Note: the PDK is modified. The flow below ran on ASAP7 with modified .lib files, in which the cells' delays, pin capacitances and power were randomly rescaled. The results are therefore not those of the original ASAP7. The other PDK files (.lef, .gds, wire RC) are unchanged.

**src/rtl/mc_pkg.sv**
```systemverilog
// Shared state, opcode and aluop definitions for the multicycle main decoder.
// Build option MC_MAINDEC_IMMLOGIC_EN routes andi/ori/slti through the immediate path.
package mc_pkg;

  typedef enum logic [3:0] {
    FETCH, DECODE, MEMADR, MEMRD, MEMWB, MEMWR, RTEX,
    ALUWB, BEQ, IMMEX, IMMWB, JMP, TRAP, BERR
  } state_t;

  localparam logic [5:0] OP_RTYPE = 6'b000000;
  localparam logic [5:0] OP_LW    = 6'b100011;
  localparam logic [5:0] OP_SW    = 6'b101011;
  localparam logic [5:0] OP_BEQ   = 6'b000100;
  localparam logic [5:0] OP_ADDI  = 6'b001000;
  localparam logic [5:0] OP_J     = 6'b000010;
  localparam logic [5:0] OP_ANDI  = 6'b001100;
  localparam logic [5:0] OP_ORI   = 6'b001101;
  localparam logic [5:0] OP_SLTI  = 6'b001010;

  localparam logic [2:0] ALUOP_ADD   = 3'b000;
  localparam logic [2:0] ALUOP_SUB   = 3'b001;
  localparam logic [2:0] ALUOP_FUNCT = 3'b010;
  localparam logic [2:0] ALUOP_AND   = 3'b011;
  localparam logic [2:0] ALUOP_OR    = 3'b100;
  localparam logic [2:0] ALUOP_SLT   = 3'b101;

  typedef struct packed {
    logic       memReq;
    logic       memWrite;
    logic       pcWrite;
    logic       regWrite;
    logic       iord;
    logic       memToReg;
    logic       regDst;
    logic       aluSrcA;
    logic       branch;
    logic [1:0] aluSrcB;
    logic [1:0] pcSrc;
    logic [2:0] aluOp;
    logic       illegal;
    logic       busErr;
  } ctrl_t;

  function automatic logic [2:0] immAluOp(input logic [5:0] op6);
    case (op6)
      OP_ANDI: return ALUOP_AND;
      OP_ORI:  return ALUOP_OR;
      OP_SLTI: return ALUOP_SLT;
      default: return ALUOP_ADD;
    endcase
  endfunction

  // Strobes that depend on the state alone; FETCH completion strobes are added by the top.
  function automatic ctrl_t stateCtrl(input state_t s, input logic [5:0] op6);
    ctrl_t c;
    c = '0;
    case (s)
      FETCH:  c.memReq = 1'b1;
      DECODE: c.aluSrcB = 2'b11;
      MEMADR: begin c.aluSrcA = 1'b1; c.aluSrcB = 2'b10; end
      MEMRD:  begin c.memReq = 1'b1; c.iord = 1'b1; end
      MEMWR:  begin c.memReq = 1'b1; c.iord = 1'b1; c.memWrite = 1'b1; end
      MEMWB:  begin c.regWrite = 1'b1; c.memToReg = 1'b1; end
      RTEX:   begin c.aluSrcA = 1'b1; c.aluOp = ALUOP_FUNCT; end
      ALUWB:  begin c.regDst = 1'b1; c.regWrite = 1'b1; end
      BEQ:    begin c.aluSrcA = 1'b1; c.branch = 1'b1; c.pcSrc = 2'b01; c.aluOp = ALUOP_SUB; end
      IMMEX:  begin c.aluSrcA = 1'b1; c.aluSrcB = 2'b10; c.aluOp = immAluOp(op6); end
      IMMWB:  c.regWrite = 1'b1;
      JMP:    begin c.pcWrite = 1'b1; c.pcSrc = 2'b10; end
      TRAP:   c.illegal = 1'b1;
      BERR:   c.busErr = 1'b1;
      default: ;
    endcase
    return c;
  endfunction

endpackage

```
**src/rtl/mc_waitcnt.sv**
```systemverilog
// Memory wait counter: counts consecutive not-ready cycles of one access and
// flags expiry once TMO waits have elapsed and the access is still not ready.
module mc_waitcnt #(
  parameter int TMO = 15
) (
  input  logic clk,
  input  logic reset,
  input  logic wait_i,
  output logic expired_o
);

  localparam int CW = $clog2(TMO + 1);

  logic [CW-1:0] cnt_q, cnt_d;
  logic          atLimit;

  assign atLimit   = (cnt_q == CW'(TMO));
  assign expired_o = wait_i && atLimit;

  // Any cycle that is not a wait (ready, or outside a memory state) restarts the count.
  always_comb begin
    cnt_d = cnt_q;
    if (!wait_i) begin
      cnt_d = '0;
    end else if (!atLimit) begin
      cnt_d = cnt_q + 1'b1;
    end
  end

  always_ff @(posedge clk) begin
    if (reset) begin
      cnt_q <= '0;
    end else begin
      cnt_q <= cnt_d;
    end
  end

endmodule

```
**src/rtl/mc_maindec.sv**
```systemverilog
// Multicycle MIPS-style main decoder FSM with memory timeout and illegal-opcode traps.
// Build option MC_MAINDEC_IMMLOGIC_EN adds andi/ori/slti to the immediate path.
module mc_maindec
  import mc_pkg::*;
#(
  parameter int OPW    = 6,
  parameter int ALUOPW = 3,
  parameter int TMO    = 15
) (
  input  logic              clk,
  input  logic              reset,
  input  logic [OPW-1:0]    op,
  input  logic              mem_ready,
  output logic              mem_req,
  output logic              memwrite,
  output logic              pcwrite,
  output logic              irwrite,
  output logic              regwrite,
  output logic              iord,
  output logic              memtoreg,
  output logic              regdst,
  output logic              alusrca,
  output logic              branch,
  output logic [1:0]        alusrcb,
  output logic [1:0]        pcsrc,
  output logic [ALUOPW-1:0] aluop,
  output logic              illegal,
  output logic              bus_err
);

  state_t     state_q, state_d;
  ctrl_t      ctrl_q;
  logic [5:0] op6;
  logic       opUpperOk;
  logic       memState;
  logic       waitCycle;
  logic       expired;
  logic       fetchGo;

  assign op6 = op[5:0];

  if (OPW > 6) begin : gUpper
    assign opUpperOk = ~|op[OPW-1:6];
  end else begin : gNoUpper
    assign opUpperOk = 1'b1;
  end

  assign memState  = (state_q == FETCH) || (state_q == MEMRD) || (state_q == MEMWR);
  assign waitCycle = memState && !mem_ready;
  assign fetchGo   = (state_q == FETCH) && mem_ready;

  mc_waitcnt #(.TMO(TMO)) uWait (
    .clk      (clk),
    .reset    (reset),
    .wait_i   (waitCycle),
    .expired_o(expired)
  );

  // Completion is tested before expiry so a ready on the last allowed cycle wins.
  always_comb begin
    state_d = state_q;
    case (state_q)
      FETCH: begin
        if (mem_ready)    state_d = DECODE;
        else if (expired) state_d = BERR;
      end
      DECODE: begin
        if (!opUpperOk) begin
          state_d = TRAP;
        end else begin
          case (op6)
            OP_LW, OP_SW: state_d = MEMADR;
            OP_RTYPE:     state_d = RTEX;
            OP_BEQ:       state_d = BEQ;
            OP_ADDI:      state_d = IMMEX;
            OP_J:         state_d = JMP;
`ifdef MC_MAINDEC_IMMLOGIC_EN
            OP_ANDI, OP_ORI, OP_SLTI: state_d = IMMEX;
`endif
            default:      state_d = TRAP;
          endcase
        end
      end
      MEMADR: state_d = (op6 == OP_LW) ? MEMRD : MEMWR;
      MEMRD: begin
        if (mem_ready)    state_d = MEMWB;
        else if (expired) state_d = BERR;
      end
      MEMWR: begin
        if (mem_ready)    state_d = FETCH;
        else if (expired) state_d = BERR;
      end
      RTEX:    state_d = ALUWB;
      IMMEX:   state_d = IMMWB;
      default: state_d = FETCH;
    endcase
  end

  always_ff @(posedge clk) begin
    if (reset) begin
      state_q <= FETCH;
      ctrl_q  <= stateCtrl(FETCH, op6);
    end else begin
      state_q <= state_d;
      ctrl_q  <= stateCtrl(state_d, op6);
    end
  end

  // Reset forces every output low regardless of the state being left.
  always_comb begin
    mem_req  = 1'b0;
    memwrite = 1'b0;
    pcwrite  = 1'b0;
    irwrite  = 1'b0;
    regwrite = 1'b0;
    iord     = 1'b0;
    memtoreg = 1'b0;
    regdst   = 1'b0;
    alusrca  = 1'b0;
    branch   = 1'b0;
    alusrcb  = 2'b00;
    pcsrc    = 2'b00;
    aluop    = '0;
    illegal  = 1'b0;
    bus_err  = 1'b0;
    if (!reset) begin
      mem_req  = ctrl_q.memReq;
      memwrite = ctrl_q.memWrite;
      pcwrite  = ctrl_q.pcWrite | fetchGo;
      irwrite  = fetchGo;
      regwrite = ctrl_q.regWrite;
      iord     = ctrl_q.iord;
      memtoreg = ctrl_q.memToReg;
      regdst   = ctrl_q.regDst;
      alusrca  = ctrl_q.aluSrcA;
      branch   = ctrl_q.branch;
      alusrcb  = fetchGo ? 2'b01 : ctrl_q.aluSrcB;
      pcsrc    = ctrl_q.pcSrc;
      aluop    = ALUOPW'(ctrl_q.aluOp);
      illegal  = ctrl_q.illegal;
      bus_err  = ctrl_q.busErr;
    end
  end

endmodule

```
**config.mk**
```make
export PLATFORM = asap7
export DESIGN_NAME = mc_maindec
export DESIGN_NICKNAME = d
export VERILOG_FILES = /design/src/rtl/mc_pkg.sv /design/src/rtl/mc_waitcnt.sv /design/src/rtl/mc_maindec.sv
export SDC_FILE = /design/constraint.sdc
export NUM_CORES = 1
export LEC_CHECK = 0
export ABC_AREA = 1
export BUFFER_PORTS_ARGS = -buffer_cell BUFx2_ASAP7_75t_R
export CAP_MARGIN = 5
export CORE_MARGIN = 1
export CORE_UTILIZATION = 35
export CORNER = WC
export CTS_CLUSTER_SIZE = 24
export DETAILED_ROUTE_END_ITERATION = 8
export SKIP_LAST_GASP = 1
export SLEW_MARGIN = 20
export SYNTH_ARGS = -nofsm -noshare
export SYNTH_HDL_FRONTEND = slang
export SYNTH_SLANG_ARGS = --single-unit
export WC_NLDM_LIB_FILES = /design/modified/asap7sc7p5t_AO_RVT_SS_nldm_211120.lib /design/modified/asap7sc7p5t_INVBUF_RVT_SS_nldm_220122.lib /design/modified/asap7sc7p5t_OA_RVT_SS_nldm_211120.lib /design/modified/asap7sc7p5t_SIMPLE_RVT_SS_nldm_211120.lib /design/modified/asap7sc7p5t_SEQ_RVT_SS_nldm_220123.lib
```
**constraint.sdc**
```tcl
# times in ps, capacitances in fF
create_clock -name clk -period 680 [get_ports clk]
set_input_delay 34 -clock clk [delete_from_list [all_inputs] [get_ports clk]]
set_output_delay 34 -clock clk [all_outputs]
set_load 0.5 [all_outputs]
```
**asap7_excerpts/config.mk**
```make
# From asap7/config.mk (excerpt)
# The design's config.mk overrides what is set with ?=.
export DONT_USE_CELLS          = *x1p*_ASAP7* *xp*_ASAP7*
export DONT_USE_CELLS          += SDF* ICG*
export MIN_ROUTING_LAYER       ?= M2
export MIN_CLK_ROUTING_LAYER   ?= M4
export MAX_ROUTING_LAYER       ?= M7
```
**asap7_excerpts/tech.lef**
```lef
# From asap7/lef/asap7_tech_1x_201209.lef (excerpt)
LAYER M1
  TYPE ROUTING ;
  DIRECTION VERTICAL ;
  PITCH 0.036 ;
  WIDTH 0.018 ;
END M1
LAYER M2
  TYPE ROUTING ;
  DIRECTION HORIZONTAL ;
  WIDTH 0.018 ;
  PITCH 0.045 0.036 ;
END M2
LAYER M3
  TYPE ROUTING ;
  DIRECTION VERTICAL ;
  PITCH 0.036 ;
  WIDTH 0.018 ;
END M3
LAYER M4
  TYPE ROUTING ;
  DIRECTION HORIZONTAL ;
  PITCH 0.048 ;
  WIDTH 0.024 ;
END M4
LAYER M5
  TYPE ROUTING ;
  DIRECTION VERTICAL ;
  PITCH 0.048 ;
  WIDTH 0.024 ;
END M5
LAYER M6
  TYPE ROUTING ;
  DIRECTION HORIZONTAL ;
  PITCH 0.064 ;
  WIDTH 0.032 ;
END M6
LAYER M7
  TYPE ROUTING ;
  DIRECTION VERTICAL ;
  PITCH 0.064 ;
  WIDTH 0.032 ;
  TYPE ROUTING ;
  DIRECTION VERTICAL ;
END M7
# From asap7/lef/asap7sc7p5t_28_R_1x_220121a.lef (excerpt)
SITE asap7sc7p5t
  CLASS CORE ;
  SIZE 0.054 BY 0.270 ;
END asap7sc7p5t
```
**asap7_excerpts/setRC.tcl**
```tcl
# From asap7/setRC.tcl (excerpt)
# Resistance in kohm and capacitance in fF, per um of wire. Final timing uses extracted values instead.
set_layer_rc -layer M2 -resistance 4.62311E-02 -capacitance 1.84542E-01
set_layer_rc -layer M3 -resistance 3.63251E-02 -capacitance 1.53955E-01
set_layer_rc -layer M4 -resistance 2.03083E-02 -capacitance 1.89434E-01
set_layer_rc -layer M5 -resistance 1.93005E-02 -capacitance 1.71593E-01
set_layer_rc -layer M6 -resistance 1.18619E-02 -capacitance 1.76146E-01
set_layer_rc -layer M7 -resistance 1.25311E-02 -capacitance 1.47030E-01
set_wire_rc -signal -resistance 3.23151E-02 -capacitance 1.73323E-01
set_wire_rc -clock -resistance 5.13971E-02 -capacitance 1.44549E-01
```
**asap7_excerpts/modified/cells.lib**
```liberty
/* modified .lib (not the original values) */
/* Excerpt of the modified library that the flow read. It holds, for a selection of cell families,
   the type with the most instances after synthesis (run 1). It also covers part of the worst setup
   path after synthesis (run 1). Some of that path's arcs have their delay table, with only the
   index points near the path's slews and loads. Of an arc's conditions, only those that set its
   delay on the path are kept. Further tables are examples, with their first few index points only.
   Units and nominal conditions, the same in each file, are given once. Everything else is left out.
   */
/* /design/modified/asap7sc7p5t_AO_RVT_SS_nldm_211120.lib (modified) */
library (asap7sc7p5t_AO_RVT_SS_nldm_211120) {
  delay_model : table_lookup;
  capacitive_load_unit (1,ff);
  leakage_power_unit : "1pW";
  time_unit : "1ps";
  voltage_unit : "1V";
  input_threshold_pct_fall : 50;
  input_threshold_pct_rise : 50;
  nom_voltage : 0.63;
  output_threshold_pct_fall : 50;
  output_threshold_pct_rise : 50;
  slew_lower_threshold_pct_fall : 10;
  slew_lower_threshold_pct_rise : 10;
  slew_upper_threshold_pct_fall : 90;
  slew_upper_threshold_pct_rise : 90;
  lu_table_template (delay_template_7x7_x1) {
    variable_1 : input_net_transition;
    variable_2 : total_output_net_capacitance;
  }
  power_lut_template (power_template_7x7_x1) {
    variable_1 : input_transition_time;
    variable_2 : total_output_net_capacitance;
  }
  cell (AOI21x1_ASAP7_75t_R) {
    area : 0.11664;
    leakage_power () {
      value : 1121.44;
    }
    pin (Y) {
      direction : output;
      function : "(!A1 * !B) + (!A2 * !B)";
      timing () {
        related_pin : "A1";
        timing_sense : negative_unate;
        timing_type : combinational;
        cell_rise (delay_template_7x7_x1) {
          index_1 ("20, 40");
          index_2 ("2.88, 5.76, 11.52");
          values ( \
            "31.6382, 49.7422, 85.5779", \
            "36.2959, 54.5197, 90.421" \
          );
        }
      }
      timing () {
        related_pin : "A2";
        timing_sense : negative_unate;
        timing_type : combinational;
        cell_rise (delay_template_7x7_x1) {
          index_1 ("20, 40, 80");
          index_2 ("1.44, 2.88, 5.76");
          values ( \
            "22.975, 32.0276, 49.932", \
            "27.6333, 36.9642, 54.8768", \
            "34.2597, 45.5161, 64.9866" \
          );
        }
      }
      internal_power () {
        related_pin : "B";
        when : "(!A1 * !A2)";
        rise_power (power_template_7x7_x1) {
          index_1 ("5, 10, 20");
          index_2 ("0.36, 0.72, 1.44");
          values ( \
            "0.120391, 0.121865, 0.123299", \
            "0.118316, 0.119098, 0.121127", \
            "0.115922, 0.116692, 0.117588" \
          );
        }
      }
    }
    pin (A1) {
      direction : input;
      capacitance : 1.1221;
    }
    pin (A2) {
      direction : input;
      capacitance : 0.965034;
    }
    pin (B) {
      direction : input;
      capacitance : 1.16232;
    }
  }
  cell (AOI22x1_ASAP7_75t_R) {
    area : 0.1458;
    pin (Y) {
      direction : output;
      function : "(!A1 * !B1) + (!A1 * !B2) + (!A2 * !B1) + (!A2 * !B2)";
      timing () {
        related_pin : "B2";
        timing_sense : negative_unate;
        timing_type : combinational;
        when : "(!A1 * !A2 * B1)";
        cell_fall (delay_template_7x7_x1) {
          index_1 ("40, 80, 160");
          index_2 ("0.72, 1.44, 2.88");
          values ( \
            "22.989, 27.0069, 33.8153", \
            "30.4677, 35.9993, 45.0891", \
            "40.5432, 48.1289, 60.491" \
          );
        }
      }
    }
    pin (A1) {
      direction : input;
      capacitance : 1.07655;
    }
    pin (A2) {
      direction : input;
      capacitance : 1.22308;
    }
    pin (B1) {
      direction : input;
      capacitance : 0.98223;
    }
    pin (B2) {
      direction : input;
      capacitance : 1.1318;
    }
  }
}
/* /design/modified/asap7sc7p5t_INVBUF_RVT_SS_nldm_220122.lib (modified) */
library (asap7sc7p5t_INVBUF_RVT_SS_nldm_211120) {
  lu_table_template (delay_template_7x7_x1) {
    variable_1 : input_net_transition;
    variable_2 : total_output_net_capacitance;
  }
  cell (BUFx2_ASAP7_75t_R) {
    area : 0.0729;
    leakage_power () {
      value : 1772.75;
    }
    pin (Y) {
      direction : output;
      function : "A";
      timing () {
        related_pin : "A";
        timing_sense : positive_unate;
        timing_type : combinational;
        cell_rise (delay_template_7x7_x1) {
          index_1 ("5, 10");
          index_2 ("1.44, 2.88, 5.76");
          values ( \
            "38.5632, 46.9336, 62.1973", \
            "41.5606, 49.9684, 65.0751" \
          );
        }
      }
    }
    pin (A) {
      direction : input;
      capacitance : 0.41533;
    }
  }
  cell (INVx1_ASAP7_75t_R) {
    area : 0.04374;
    leakage_power () {
      value : 707.158;
    }
    pin (Y) {
      direction : output;
      function : "!A";
      timing () {
        related_pin : "A";
        timing_sense : negative_unate;
        timing_type : combinational;
        cell_rise (delay_template_7x7_x1) {
          index_1 ("40, 80");
          index_2 ("1.44, 2.88");
          values ( \
            "42.9219, 59.0493", \
            "57.6024, 79.8784" \
          );
        }
      }
    }
    pin (A) {
      direction : input;
      capacitance : 0.520889;
    }
  }
}
/* /design/modified/asap7sc7p5t_OA_RVT_SS_nldm_211120.lib (modified) */
library (asap7sc7p5t_OA_RVT_SS_nldm_211120) {
  lu_table_template (delay_template_7x7_x1) {
    variable_1 : input_net_transition;
    variable_2 : total_output_net_capacitance;
  }
  cell (OA21x2_ASAP7_75t_R) {
    area : 0.10206;
    leakage_power () {
      value : 2395.85;
    }
    pin (Y) {
      direction : output;
      function : "(A1 * B) + (A2 * B)";
      timing () {
        related_pin : "A1";
        timing_sense : positive_unate;
        timing_type : combinational;
        cell_rise (delay_template_7x7_x1) {
          index_1 ("5, 10, 20");
          index_2 ("1.44, 2.88, 5.76");
          values ( \
            "53.1472, 63.3591, 81.1828", \
            "55.842, 66.0679, 83.8974", \
            "61.918, 72.0952, 89.9383" \
          );
        }
      }
    }
    pin (A1) {
      direction : input;
      capacitance : 0.502745;
    }
    pin (A2) {
      direction : input;
      capacitance : 0.532066;
    }
    pin (B) {
      direction : input;
      capacitance : 0.520976;
    }
  }
}
/* /design/modified/asap7sc7p5t_SIMPLE_RVT_SS_nldm_211120.lib (modified) */
library (asap7sc7p5t_SIMPLE_RVT_SS_nldm_211120) {
  lu_table_template (delay_template_7x7_x1) {
    variable_1 : input_net_transition;
    variable_2 : total_output_net_capacitance;
  }
  power_lut_template (power_template_7x7_x1) {
    variable_1 : input_transition_time;
    variable_2 : total_output_net_capacitance;
  }
  cell (AND2x2_ASAP7_75t_R) {
    area : 0.08748;
    leakage_power () {
      value : 2619.81;
    }
    pin (Y) {
      direction : output;
      function : "(A * B)";
      timing () {
        related_pin : "A";
        timing_sense : positive_unate;
        timing_type : combinational;
        cell_rise (delay_template_7x7_x1) {
          index_1 ("5, 10, 20");
          index_2 ("1.44, 2.88, 5.76");
          values ( \
            "50.4302, 60.5421, 78.352", \
            "52.9716, 63.0784, 80.9008", \
            "57.6401, 67.7155, 85.5324" \
          );
        }
      }
    }
    pin (A) {
      direction : input;
      capacitance : 0.51462;
    }
    pin (B) {
      direction : input;
      capacitance : 0.563946;
    }
  }
  cell (NAND2x1_ASAP7_75t_R) {
    area : 0.08748;
    leakage_power () {
      value : 724.129;
    }
    pin (Y) {
      direction : output;
      function : "(!A) + (!B)";
    }
    pin (A) {
      direction : input;
      capacitance : 1.04514;
    }
    pin (B) {
      direction : input;
      capacitance : 1.04462;
    }
  }
  cell (NAND2x2_ASAP7_75t_R) {
    area : 0.1458;
    pin (Y) {
      direction : output;
      function : "(!A) + (!B)";
      timing () {
        related_pin : "B";
        timing_sense : negative_unate;
        timing_type : combinational;
        cell_rise (delay_template_7x7_x1) {
          index_1 ("40, 80, 160");
          index_2 ("1.44, 2.88");
          values ( \
            "30.0168, 38.155", \
            "40.0284, 50.9572", \
            "53.6107, 68.8229" \
          );
        }
      }
    }
    pin (A) {
      direction : input;
      capacitance : 2.02408;
    }
    pin (B) {
      direction : input;
      capacitance : 2.15937;
    }
  }
  cell (NOR2x1_ASAP7_75t_R) {
    area : 0.08748;
    leakage_power () {
      value : 933.246;
    }
    pin (Y) {
      direction : output;
      function : "(!A * !B)";
      timing () {
        related_pin : "A";
        timing_sense : negative_unate;
        timing_type : combinational;
        cell_rise (delay_template_7x7_x1) {
          index_1 ("5, 10, 20");
          index_2 ("0.72, 1.44, 2.88");
          values ( \
            "24.2638, 32.355, 48.3607", \
            "27.1036, 35.2548, 51.3263", \
            "32.0198, 40.2319, 56.4012" \
          );
        }
      }
      internal_power () {
        related_pin : "B";
        rise_power (power_template_7x7_x1) {
          index_1 ("5, 10");
          index_2 ("0.72, 1.44");
          values ( \
            "0.116391, 0.118085", \
            "0.11327, 0.115302" \
          );
        }
      }
    }
    pin (A) {
      direction : input;
      capacitance : 0.78037;
    }
    pin (B) {
      direction : input;
      capacitance : 0.793193;
    }
  }
  cell (OR2x2_ASAP7_75t_R) {
    area : 0.08748;
    leakage_power () {
      value : 1781.12;
    }
    pin (Y) {
      direction : output;
      function : "(A) + (B)";
      timing () {
        related_pin : "B";
        timing_sense : positive_unate;
        timing_type : combinational;
        cell_fall (delay_template_7x7_x1) {
          index_1 ("20, 40, 80, 160");
          index_2 ("2.88, 5.76");
          values ( \
            "55.4768, 66.3272", \
            "63.2887, 74.0816", \
            "76.0494, 87.1963", \
            "92.9139, 104.414" \
          );
        }
      }
    }
    pin (A) {
      direction : input;
      capacitance : 0.454113;
    }
    pin (B) {
      direction : input;
      capacitance : 0.467348;
    }
  }
  cell (TIELOx1_ASAP7_75t_R) {
    area : 0.04374;
    leakage_power () {
      value : 1.73394;
    }
    pin (L) {
      direction : output;
      function : "0";
    }
  }
  cell (XOR2x2_ASAP7_75t_R) {
    area : 0.16038;
    leakage_power () {
      value : 2731.97;
    }
    pin (Y) {
      direction : output;
      function : "(A * !B) + (!A * B)";
      timing () {
        related_pin : "A";
        timing_sense : positive_unate;
        timing_type : combinational;
        when : "!B";
        cell_rise (delay_template_7x7_x1) {
          index_1 ("5, 10, 20");
          index_2 ("1.44, 2.88");
          values ( \
            "48.2709, 57.1931", \
            "50.3994, 59.3024", \
            "54.066, 62.9687" \
          );
        }
      }
    }
    pin (A) {
      direction : input;
      capacitance : 0.931981;
    }
    pin (B) {
      direction : input;
      capacitance : 0.991272;
    }
  }
}
/* /design/modified/asap7sc7p5t_SEQ_RVT_SS_nldm_220123.lib (modified) */
library (asap7sc7p5t_SEQ_RVT_SS_nldm_220123) {
  lu_table_template (delay_template_7x7) {
    variable_1 : input_net_transition;
    variable_2 : total_output_net_capacitance;
  }
  power_lut_template (passive_power_template_7x1) {
    variable_1 : input_transition_time;
  }
  cell (DFFHQNx1_ASAP7_75t_R) {
    area : 0.2916;
    leakage_power () {
      value : 3305.65;
    }
    pin (QN) {
      direction : output;
      function : "IQN";
      timing () {
        related_pin : "CLK";
        timing_sense : non_unate;
        timing_type : rising_edge;
        cell_fall (delay_template_7x7) {
          index_1 ("5, 10");
          index_2 ("2.88, 5.76, 11.52");
          values ( \
            "107.492, 130.149, 167.276", \
            "109.66, 132.323, 169.444" \
          );
        }
      }
    }
    pin (CLK) {
      direction : input;
      capacitance : 0.473436;
      internal_power () {
        when : "(!D * !QN)";
        fall_power (passive_power_template_7x1) {
          index_1 ("5, 10, 20");
          values ( \
            "0.518997, 0.516579, 0.511867" \
          );
        }
      }
    }
    pin (D) {
      direction : input;
      capacitance : 0.55621;
    }
    ff (IQN,IQNN) {
      clocked_on : "CLK";
      next_state : "!D";
    }
  }
}
```
The following results are with the modified .lib, not the original.
==> Word-level counts from Yosys, hierarchy flattened <==
Cells that the tools add are included.
{ "word_totals": {"word_cells": 101, "ff_bits": 26, "inputBits": 9} }
{ "classes": {"n_addsub": 1, "eq_ne": 28, "n_bitwise": 2, "reduce_logical": 16, "muxes": 38} }
{ "ops": {"columns": ["cell", "n"], "rows": [
  ["$eq A4 B4 Y1 const B", 8],
  ["$pmux W4 S7", 1],
  ["$eq A4 B3 Y1 const B", 6],
  ["$eq A6 B4 Y1 const B", 4],
  ["$mux W1", 23],
  ["$pmux W4 S5", 1],
  ["$pmux W3 S3", 2],
  ["$eq A4 B2 Y1 const B", 4],
  ["$mux W4", 4],
  ["$eq A6 B6 Y1 const B", 2],
  ["$eq A4 B1 Y1 const B", 2],
  ["$logic_not A4 Y1", 2],
  ["$pmux W2 S2", 2],
  ["$reduce_or A2 Y1", 4],
  ["$eq A6 B2 Y1 const B", 1],
  ["$eq A6 B3 Y1 const B", 1],
  ["$logic_not A6 Y1", 1],
  ["$mux W2", 3],
  ["$mux W3", 2],
  ["$reduce_or A3 Y1", 2],
  ["$add A4 B1 Y4 const B", 1],
  ["$reduce_or A4 Y1", 1],
  ["$logic_and A1 B1 Y1", 3],
  ["$logic_or A1 B1 Y1", 2],
  ["3 further kinds", 3]
]} }

==> Depth between registers and ports, before layout <==
Gate-level depths: netlist (run 1).
{ "depth": {"ltp_word": 11, "depth_mapped": 11, "depth_no_buf": 10} }

==> Modules after synthesis <==
From an unflattened synthesis (run 1), not the netlist that was laid out.
{ "hier_totals": {"hier_cells": 199, "area_unflattened_um2": 23.751} }
{ "by_module_without_submodules": {"columns": ["module", "instances", "cells_per_inst", "area_each_um2"], "rows": [
  ["mc_maindec", 1, 179, 21.024],
  ["mc_waitcnt", 1, 20, 2.726]
]} }

==> Worst setup path before layout (run 1) <==
Ideal clock, no wire load.
{ "synth_timing": {"kind": "reg2reg", "start": "reg state_q[2]", "end": "reg ctrl_q[17] in the netlist's numbering", "path_stages_with_launch": 11, "setup_slack_ps": 82.3, "synth_period_minus_slack_ps": 597.7, "arrival_ps": 562.2, "path_cell_list": "DFFHQNx1 > INVx1 > NAND2x1 > OR2x2 > AOI21x1 > NAND2x2 > NAND2x2 > INVx2 > AOI21x1 > AOI22x1 > NAND2x2"} }
{ "synth_between": {"elab_chain_len": 11, "word_cells_on_any_way": 21} }
{ "synth_lines": {"columns": ["element", "line_no", "rtl"], "rows": [
  ["start: declaration", "mc_maindec.sv:31", "state_t state_q, state_d;"],
  ["start signal: assignment", "mc_maindec.sv:104", "state_q <= state_d;"],
  ["$eq A4 B2 Y1 / $logic_not A4 Y1 (equally long branches)", "mc_maindec.sv:48, mc_maindec.sv:62", null],
  ["$logic_or A1 B1 Y1 (2 in a row)", "mc_maindec.sv:48", "assign memState = (state_q == FETCH) || (state_q == MEMRD) || (state_q == MEMWR);"],
  ["$logic_and A1 B1 Y1", "mc_maindec.sv:49", "assign waitCycle = memState && !mem_ready;"],
  ["$logic_and A1 B1 Y1", "mc_waitcnt.sv:18", "assign expired_o = wait_i && atLimit;"],
  ["$mux W4", "mc_maindec.sv:65, mc_maindec.sv:87, mc_maindec.sv:91", null],
  ["$mux W4, on equally long branches", "mc_maindec.sv:90, mc_maindec.sv:64, mc_maindec.sv:86", null],
  ["$pmux W4 S7 (*)", "mc_maindec.sv:62", "case (state_q)"],
  ["$eq A4 B3 Y1 (tied with other cells)", "mc_pkg.sv:57", "case (s)"],
  ["$reduce_or A3 Y1 (no line) (*)", null, null],
  ["$mux W1 (*)", "mc_pkg.sv:57", null],
  ["end signal: assignment", "mc_maindec.sv:102", "ctrl_q <= stateCtrl(FETCH, op6);"],
  ["end signal: assignment", "mc_maindec.sv:105", "ctrl_q <= stateCtrl(state_d, op6);"],
  ["end: declaration", "mc_maindec.sv:32", "ctrl_t ctrl_q;"]
]} }
Every way passes the cells marked *; elsewhere a longest branch is shown, timed or not.
A chain may end at the register's enable or synchronous reset.

==> Worst setup path in the final report (run 1) <==
{ "layout_timing": {"start": "reg state_q[0]", "end": "reg ctrl_q[16] in the netlist's numbering"} }
{ "layout_between": {"elab_chain_len": 10, "word_cells_on_any_way": 18} }
{ "layout_lines": {"columns": ["element", "line_no"], "rows": [
  ["$eq A4 B2 Y1 / $logic_not A4 Y1 (equally long branches)", "mc_maindec.sv:48, mc_maindec.sv:62"],
  ["$logic_or A1 B1 Y1 (2 in a row)", "mc_maindec.sv:48"],
  ["$logic_and A1 B1 Y1", "mc_maindec.sv:49"],
  ["$logic_and A1 B1 Y1", "mc_waitcnt.sv:18"],
  ["$mux W4", "mc_maindec.sv:65, mc_maindec.sv:87, mc_maindec.sv:91"],
  ["$mux W4, on equally long branches", "mc_maindec.sv:90, mc_maindec.sv:64, mc_maindec.sv:86"],
  ["$pmux W4 S7 (*)", "mc_maindec.sv:62"],
  ["$eq A4 B3 Y1 (*)", "mc_pkg.sv:57"],
  ["$mux W1 (*)", "mc_pkg.sv:57"]
]} }
Marked as above.

==> Use of the excerpt's cells after synthesis (run 1) <==
{ "synth_cells_by_type": {"columns": ["lib_cell", "n", "total_area_um2"], "rows": [
  ["NOR2x1", 27, 2.362],
  ["DFFHQNx1", 25, 7.290],
  ["INVx1", 24, 1.050],
  ["AOI21x1", 23, 2.683],
  ["NAND2x1", 20, 1.750],
  ["NAND2x2", 8, 1.166],
  ["AND2x2", 5, 0.437],
  ["OA21x2", 3, 0.306],
  ["BUFx2", 3, 0.219],
  ["XOR2x2", 2, 0.321],
  ["AOI22x1", 2, 0.292],
  ["OR2x2", 2, 0.175],
  ["TIELOx1", 1, 0.044],
  ["types not in the excerpt (17)", 57, 8.121],
  ["total", 202, 26.215]
]} }

==> Worst setup path after synthesis (run 1), arc by arc <==
Ideal clock, no wire load.
{ "synth_path_start": {"kind": "reg2reg", "launch_clock_arrival_ps": 0.0} }
{ "synth_path_arcs": {"columns": ["lib_cell", "arc", "edge_in_out", "in_slew_ps", "fanout", "load_cap_fF", "arc_delay_ps", "t_out_ps"], "rows": [
  ["DFFHQNx1", "CLK->QN", "rise->fall", 0.0, 3, 3.68, 111.6, 111.6],
  ["INVx1", "A->Y", "fall->rise", 74.2, 2, 1.98, 63.5, 175.2],
  ["NAND2x1", "B->Y", "rise->fall", 76.6, 2, 1.25, 34.9, 210.1],
  ["OR2x2", "B->Y", "fall->fall", 40.2, 3, 3.05, 64.0, 274.1],
  ["AOI21x1", "A1->Y", "fall->rise", 32.5, 5, 6.54, 57.6, 331.6],
  ["NAND2x2", "B->Y", "rise->fall", 100.5, 1, 1.96, 34.9, 366.5],
  ["NAND2x2", "A->Y", "fall->rise", 41.9, 4, 3.93, 47.1, 413.6],
  ["INVx2", "A->Y", "rise->fall", 56.2, 1, 0.96, 27.6, 441.3],
  ["AOI21x1", "A2->Y", "fall->rise", 28.5, 4, 5.69, 51.6, 492.9],
  ["AOI22x1", "B2->Y", "rise->fall", 90.8, 1, 2.16, 42.4, 535.2],
  ["NAND2x2", "B->Y", "fall->rise", 49.2, 1, 0.56, 26.9, 562.2]
]} }
{ "synth_path_end": {"arrival_ps": 562.2, "t_required_ps": 644.5, "setup_slack_ps": 82.3} }

The following results are with the modified .lib, not the original.
==> results.md, run 1 <==
* Syn Nets at 211
* TritonCTS clock tree: built
* Ports at 28
* Vias/cell at 5.34
* Hold_ws at 20.7 ps
* Max stage delay on crit path at 149 ps
* Yosys warnings at 1
* Critical-path top delay cell: DFFHQNx2
* M4 Resource Use GR at 0.0137
* Die W at 10.7 µm
* Top Family by Delay on Critical Path: simple AND/OR/NAND/NOR gates
* Static leakage at 308 nW
* HP Class: input port to flop
* Area share of and/or/nand/nor cells after synthesis at 0.356
* PortBufs at 26
* Cell Area, Placed at 28.9 µm²
* Max-slew violation count at 0
* Detailed-route via count at 1,592
* Hold Fails Final Rpt at 0
* Final ANT Viol Nets at 0
* Die footprint at 114 µm²
* Relative slew margins at 0.343
* CP Capture Type: flop
* Remaining DRCs at 0
* Fin Clk Skew at 13.2 ps
* GRT Max-Usage Layer: M2
* Mapped cell area at 26.2 µm²
* Most frequent cells in the layout: BUFx2, NOR2x1, INVx1, AOI21x1, DFFHQNx1
* Avg Cell Area, Syn at 0.130 µm²
* Nets at 246
* WS Path Type: flop to flop
* Largest net degree at the start of global routing at 26
* Largest family of logic cells by synthesized area: simple AND/OR/NAND/NOR gates
* Fillers at 368
* Fin area at 30.2 µm²
* Setup-failing EPs final at 0
* Buf+Inv Stages, Crit Path at 3
* Reg clk slew, reported paths at 110 ps
* RSZ-0062 raised after global routing: yes
* Register area at 7.32 µm²
* Final min period at 655 ps
* First-pass GRT wire length at 675 µm
* Maximum VDD drop at 1.06 mV
* R2r setup slk at 25 ps
* M2 Usage GRT at 0.104
* Clk Latency, worst-skew pair at 123 ps
* Grt M3 use at 0.0886
* Drt total wl at 402 µm
* Routed WL per cell at 1.35 µm
* Cell count after synthesis at 202
* Total Routing Usage GR at 0.0457
* DRT iter0 DRCs at 13
* Synth-to-layout area growth at 15.1%
* Final period util at 0.963
* Initial core utilization at 0.365
* CP most frequent cell: NAND2x2
* Pwr dens at 5170 mW/mm²
* Fmax at 1.53 GHz
* GRT overflow at 0
* Flops & latches, synth at 25
* Reg-to-reg endpoint: ctrl_q[16]
* Hold depth at 3
* Half-perimeter wire length after placement at 336 µm
* CTS max path bufs at 2
* Clock sink count at 25
* WP depth at 11
* 1st-pass router iterations at 2
* Max-Cap Viols at 0
* Area occupied by multi-input gates at 15.7 µm²
* Least-Margin Pin Slew at 210 ps
* Crit path cell chain: BUFx6f -> INVx11 -> NAND2x2 -> OR2x2 -> AOI21x1 -> NAND2x2 -> NAND2x2 -> INVx2 -> AOI21x1 -> NAND2x2 -> NOR2x2
* Root buffer cell: BUFx2
* GP Congestion at 0.540
* Reg2reg start: state_q[0]
* Adder-cell area share of the yosys netlist at 0
* H-tree Lvls at 1
* CP Max Fanout at 5
* Critical Path Start Type: flop
* Compound-gate portion of the synthesized area at 0.232
* Vias in the first global route at 1,547
* Critical path arrival at 747 ps
* WP data required at 772 ps
* Core area at 71.9 µm²
* Num CTS Buffers at 3
* CP endpoint: ctrl_q[16]
* Die Y at 10.7 µm
* Status: finished, final reports clean
* Rows at 31
* Share of layout cells above drive strength 1 at 0.343
* ANT cells at 0
* Worst setup path startpoint: state_q[0]
* FF-to-FF path depth at 11
* Netlist cell types at 30
* Sequential area share after synthesis at 0.278
* XOR/XNOR Fraction of Synth Area at 0.0122
* Most common cell after layout, fill and taps aside: BUFx2
## what timing repair did
action	in CTS	in global routing
hold endpoints to repair	1	0
pin swaps	1	4
setup buffers	3	5
endpoints found under the setup margin	3	7
hold buffers	1	0
resized for setup	2	3
cloned	0	0
## kinds of logic (layout without fill, tap and decap cells)
group                     Yosys count  count (layout)
and+or+nand+nor                    85              85
xor gates and xnor gates            2               2
DFF                                25              25
other                               1               1
buffers and inverters              42              76
AOI/OAI and AO/OA                  47              47
## area by class of cell
class,instances,area share
clock buffers,3,0.00725
clock inverters,1,0.00242
inverters,32,0.0561
multi-input cells,134,0.522
flip-flops and latches,25,0.243
well taps,62,0.0599
tie cells,1,0.00145
repair buffers,40,0.109
## how the worst min path moves through the flow
stage | to | slack (ps) | from
global placement | ctrl_q[12] | 130 | mem_ready
detailed placement | ctrl_q[12] | 130 | mem_ready
floorplan | ctrl_q[16] | 80 | reset
finish | ctrl_q[12] | 21 | mem_ready
CTS | ctrl_q[12] | 18 | mem_ready
global route | ctrl_q[12] | 15 | mem_ready
## per-layer routing
layer  routed length, µm  up-vias
M7                     0        -
M6                     0        0
M5                    13        0
M4                    33       11
M3                   187       49
M2                   168      822
M1                     -      710
## power breakdown
group          switching, mW  internal (mW)  leakage (nW)  total, mW
clock network         0.0106        0.00453          3.72     0.0151
logic                 0.0567         0.0274           234     0.0843
registers            0.00385         0.0525          69.3     0.0564
total                 0.0711         0.0844           308      0.156
## cells in the mapped netlist
library cell,number,area [µm²]
AO31x2,3,0.700
INVx1,24,1.05
INVx11,1,0.190
NOR2x2,3,0.437
AND3x1,2,0.175
BUFx12f,2,0.525
AOI22x1,2,0.292
NOR2x1,27,2.36
BUFx10,1,0.204
BUFx2,3,0.219
BUFx6f,1,0.146
TIELOx1,1,0.0437
AND2x2,5,0.437
INVx2,6,0.350
INVx4,1,0.0875
AOI21x1,23,2.68
BUFx8,1,0.175
OR2x2,2,0.175
OR4x1,1,0.102
NAND2x1,20,1.75
OA21x2,3,0.306
NAND2x2,8,1.17
AOI211x1,8,1.40
DFFHQNx1,25,7.29
NOR3x1,8,1.28
NAND3x1,9,1.44
BUFx4f,1,0.117
BUFx3,1,0.0875
XOR2x2,2,0.321
AO21x1,8,0.700
## registers in the layout, summed over array words and instances (netlist names)
name,flops
ctrl_q,17
state_q,4
uWait.cnt_q,4
## metrics by stage
stage | util | setup WS (ps) | std cells | setup TNS (ps) | power (mW)
floorplan | - | 82.3 | 202 | 0 | 0.129
global placement | 0.402 | 61.6 | 285 | 0 | 0.136
detailed placement | 0.402 | 50.7 | 285 | 0 | 0.136
CTS | 0.412 | 10.1 | 293 | 0 | 0.153
global route | 0.420 | -3.22 | 298 | -11.2 | 0.163
finish | 0.420 | 25.0 | 298 | 0 | 0.156
## worst min-delay path: stages
cell    delay [ps]
BUFx2           36
BUFx2           60
AND3x1          58
No activity file was read; power rests on OpenSTA's default activity.
==> run 2: changes to the inputs <==
Settings changed: GPL_TIMING_DRIVEN set to 0.
The following results are with the modified .lib, not the original.
==> run 2 against run 1 <==
Effect of this change: utilization increased by 0.47 points; combinational power about the same; cell area increased by 1.1%; die area unchanged; clock skew decreased by 1.4 ps; total power increased by 0.56%; sequential cell count unchanged; final cell count decreased by 1.0%; global-route usage decreased by 0.065 points; sequential share of layout area decreased by 0.36 points; sequential power decreased by 2%; critical path depth decreased by 5; largest cell class unchanged.
==> results.md, run 2 (synthesis results as in run 1) <==
* Status: finished, final reports clean
* Final period util at 0.969
* Least-Margin Pin Slew at 165 ps
* Crit path cell chain: BUFx12f -> NAND2x2 -> NOR3x2 -> INVx2 -> AND3x1 -> BUFx2
* WP data required at 646 ps
* H-tree Lvls at 1
* Half-perimeter wire length after placement at 340 µm
* GRT overflow at 0
* Pwr dens at 5140 mW/mm²
* Die Y at 10.7 µm
* Biggest regs: ctrl_q x17, state_q x4, uWait.cnt_q x4
* TritonCTS clock tree: built
* Drt total wl at 394 µm
* Max-slew violation count at 0
* Final ANT Viol Nets at 0
* Reg clk slew, reported paths at 103 ps
* Max-Cap Viols at 0
* Most frequent cells in the layout: BUFx2, NOR2x1, DFFHQNx1
* Relative slew margins at 0.483
* Core area at 71.9 µm²
* Critical Path Start Type: flop
* Clock sink count at 25
* Hold_ws at 18.2 ps
* First-pass GRT wire length at 659 µm
* Largest register FFs at 17
* Fillers at 382
* Biggest register: ctrl_q
* RSZ-0062 raised after global routing: yes
* Initial core utilization at 0.365
* HP Class: input port to flop
* Detailed-route via count at 1,548
* Critical path arrival at 625 ps
* Fin area at 30.5 µm²
* DRT iter0 DRCs at 4
* 1st-pass router iterations at 2
* Setup_tns at 0 ps
* Cell Area, Placed at 29.6 µm²
* Remaining DRCs at 0
* Critical-path top delay cell: DFFHQNx1
* Clk Latency, worst-skew pair at 119 ps
* PortBufs at 22
* Largest net degree at the start of global routing at 14
* Non-filler cells, final at 295
* Fmax at 1.52 GHz
* Nets at 243
* Root buffer cell: BUFx2
* Total power at 157 µW
* Vias/cell at 5.25
* Total Routing Usage GR at 0.0451
* Die W at 10.7 µm
* Max stage delay on crit path at 128 ps
* Routed WL per cell at 1.34 µm
* CP Capture Type: output port
* Vias in the first global route at 1,513
* Setup-failing EPs final at 0
* Synth-to-layout area growth at 16.4%
* ANT cells at 0
* Most common cell after layout, fill and taps aside: BUFx2
* Die footprint at 114 µm²
* WS Path Type: flop to output port
* Num CTS Buffers at 3
* Fin Clk Skew at 11.8 ps
* Hold Fails Final Rpt at 0
* CP Max Fanout at 6
* CTS max path bufs at 2
* Dpl cells at 286
* Final min period at 659 ps
* Static leakage at 313 nW
* Ports at 28
* GP Congestion at 0.523
* Maximum VDD drop at 1.43 mV
* Rows at 31
* Share of layout cells above drive strength 1 at 0.335
-- run 2: routing by layer --
layer  share of wire  wire [µm]  vias to the layer above  track usage
M1                 -          -                      703            -
M3              0.46        181                       39       0.0886
M7                 0          0                        -            0
M4             0.071         28                       12       0.0137
M2              0.43        171                      794       0.0999
M6                 0          0                        0            0
M5             0.030         12                        0       0.0169
-- run 2: worst max-delay path, delay by kind of cell (launching register included) --
kind                   cells  cell delay (ps)
buffers and inverters      3              169
DFF                        1              128
and+or+nand+nor            3              207
-- run 2: worst paths after layout --
kind,startpoint,end,slack (ps),cells after the start
max reg2reg,state_q[2],ctrl_q[17],45,10
min reg2reg,uWait.cnt_q[0],uWait.cnt_q[0],162,1
max,state_q[3],alusrcb[1],21,6
min,mem_ready,ctrl_q[12],18,3
-- run 2: per-stage QoR --
stage          setup slack (ps)   util
3_3_place_gp               43.8  0.412
5_1_grt                   -1.54  0.424
4_1_cts                    19.6  0.423
2_1_floorplan              82.3      -
6_report                   21.2  0.424
3_5_place_dp               44.4  0.412
-- run 2: repair_timing --
item,in CTS,in global routing
hold buffers,4,0
endpoints found under the setup margin,1,4
endpoints found under the hold margin,8,0
resized for setup,2,1
setup buffers,0,1
pin swaps,0,1
gates cloned,0,0
-- run 2: power by group --
group          leakage [nW]  switching [mW]  internal [mW]  total [mW]
clock network          4.65          0.0100        0.00690      0.0169
registers              68.3         0.00327         0.0521      0.0554
logic                   240          0.0574         0.0267      0.0843
-- run 2: cell type report --
cell class              instances  area [µm²]  share of cell area
inverters                      32        1.71              0.0559
tie cells                       1      0.0437             0.00143
repair buffers                 27        1.98              0.0650
plain buffers                  10        1.47              0.0483
multi-input cells             134        15.9               0.520
flip-flops and latches         25        7.29               0.239
well taps                      62        1.81              0.0593
clock buffers                   4       0.335              0.0110
==> run 3: changes to the inputs <==
Settings changed: SETUP_SLACK_MARGIN set to 30.0.
The following results are with the modified .lib, not the original.
==> run 3 against run 2 <==
Effect of this change: the flow now finishes with violations (hold timing); sequential share of layout area fell by 0.78 points; critical path type is now flop to flop; register-to-register slack better by 7 ps; die area unchanged; via count is 4.7% higher; final cell count up 2.7%.
==> results.md, run 3 (synthesis results as in run 1) <==
* Status: complete, but fails checks
* Failing checks: hold timing
* Most common cell after layout, fill and taps aside: BUFx2
* Static leakage at 338 nW
* Half-perimeter wire length after placement at 340 µm
* Relative slew margins at 0.438
* Total power at 169 µW
* Fin Clk Skew at 12.7 ps
* Largest net degree at the start of global routing at 14
* Biggest register: ctrl_q
* P_int at 94.6 µW
* GRT overflow at 0
* Critical path arrival at 722 ps
* 1st-pass router iterations at 2
* P_sw at 73.7 µW
* HP Class: input port to flop
* TritonCTS clock tree: built
* Vias in the first global route at 1,532
* Root buffer cell: BUFx2
* Ports at 28
* Rows at 31
* WS Path Type: flop to flop
* Maximum VDD drop at 1.50 mV
* PortBufs at 22
* Least-Margin Pin Slew at 180 ps
* Critical Path Start Type: flop
* Vias/cell at 5.35
* Remaining DRCs at 0
* Share of layout cells above drive strength 1 at 0.373
* GP Congestion at 0.523
* Flop pwr share at 0.328
* Clock sink count at 25
* Die Y at 10.7 µm
* Setup_tns at 0 ps
* Reg clk slew, reported paths at 104 ps
* CP Max Fanout at 5
* WP data required at 774 ps
* Logic pwr share at 0.571
* H-tree Lvls at 1
* ANT cells at 0
* Drt total wl at 409 µm
* Num CTS Buffers at 3
* Final min period at 628 ps
* Final period util at 0.924
* Clk network pwr share at 0.100
* Fmax at 1.59 GHz
* RSZ-0062 raised after global routing: yes
* Initial core utilization at 0.365
* Die footprint at 114 µm²
* Detailed-route via count at 1,620
* Setup-failing EPs final at 0
* Max-Cap Viols at 0
* Total Routing Usage GR at 0.0453
* First-pass GRT wire length at 664 µm
* Clk Latency, worst-skew pair at 119 ps
* Nets at 251
* Hold_ws at -0.135 ps
* Most frequent cells in the layout: BUFx2, NOR2x1, DFFHQNx1
* Core area at 71.9 µm²
* Synth-to-layout area growth at 20.3%
* CP Capture Type: flop
* Largest register FFs at 17
* Hold Fails Final Rpt at 2
* Final ANT Viol Nets at 0
* Routed WL per cell at 1.35 µm
* Biggest regs: ctrl_q x17, state_q x4, uWait.cnt_q x4
* Die W at 10.7 µm
* Pwr dens at 5350 mW/mm²
* Max-slew violation count at 0
* CTS max path bufs at 2
* DRT iter0 DRCs at 8
* Fillers at 384
* Switching part of the total at 0.437
==> run 3: timing repair <==
item	4_1_cts	5_1_grt
cloned	0	0
gates resized for setup	2	9
setup buffers	4	7
hold endpoints to repair	8	0
hold buffers	2	0
endpoints found under the setup margin	3	12
pin swaps	1	11
==> run 3: final timing paths <==
kind             startpoint              to  slack (ps)  cells past startpoint
max reg2reg      state_q[0]      ctrl_q[16]          52                     11
min                   reset      ctrl_q[10]        -0.1                      3
max              state_q[0]      ctrl_q[16]          52                     11
min reg2reg  uWait.cnt_q[0]  uWait.cnt_q[0]         162                      1
==> run 3: layer usage <==
metal | wire, µm | global-route usage
M2 | 177 | 0.101
M3 | 192 | 0.0889
M4 | 26 | 0.0133
M5 | 12 | 0.0169
M6 | 0 | 0
M7 | 0 | 0
==> run 3: layout make-up <==
cell class / count / area [µm²] / area share
Buffer: 10 / 1.47 / 0.0467
Clock buffer: 4 / 0.335 / 0.0106
Inverter: 32 / 1.76 / 0.0559
Multi-Input combinational cell: 134 / 16.0 / 0.507
Sequential cell: 25 / 7.29 / 0.231
Tap cell: 62 / 1.81 / 0.0573
Tie cell: 1 / 0.0437 / 0.00139
Timing Repair Buffer: 35 / 2.84 / 0.0902
==> run 3: critical path, stage by stage (launching register included) <==
cell,delay [ps]
DFFHQNx1,128
BUFx12f,66
INVx11,25
NAND2x2,22
OR2x2,58
AOI21x1,59
NAND2x2,38
NAND2x2,47
INVx2,29
AOI21x1,54
NAND2x2,38
NOR2x2,31
==> run 3: power by group through the flow <==
stage	combinational, mW	sequential, mW	clock (mW)
global placement	0.0826	0.0569	0
finish	0.0963	0.0554	0.0169
floorplan	0.0723	0.0567	0
CTS	0.0877	0.0553	0.0172
global route	0.101	0.0558	0.0180
detailed placement	0.0828	0.0569	0
==> run 3: metrics by stage <==
| step | area [µm²] | cells | setup WS (ps) | util |
|---|---|---|---|---|
| finish | 31.5 | 303 | 51.9 | 0.439 |
| global route | 31.5 | 303 | 26.2 | 0.439 |
| CTS | 30.6 | 296 | 30.1 | 0.426 |
| detailed placement | 29.6 | 286 | 44.4 | 0.412 |
| global placement | 29.6 | 286 | 43.8 | 0.412 |
| floorplan | 26.2 | 202 | 82.3 | - |
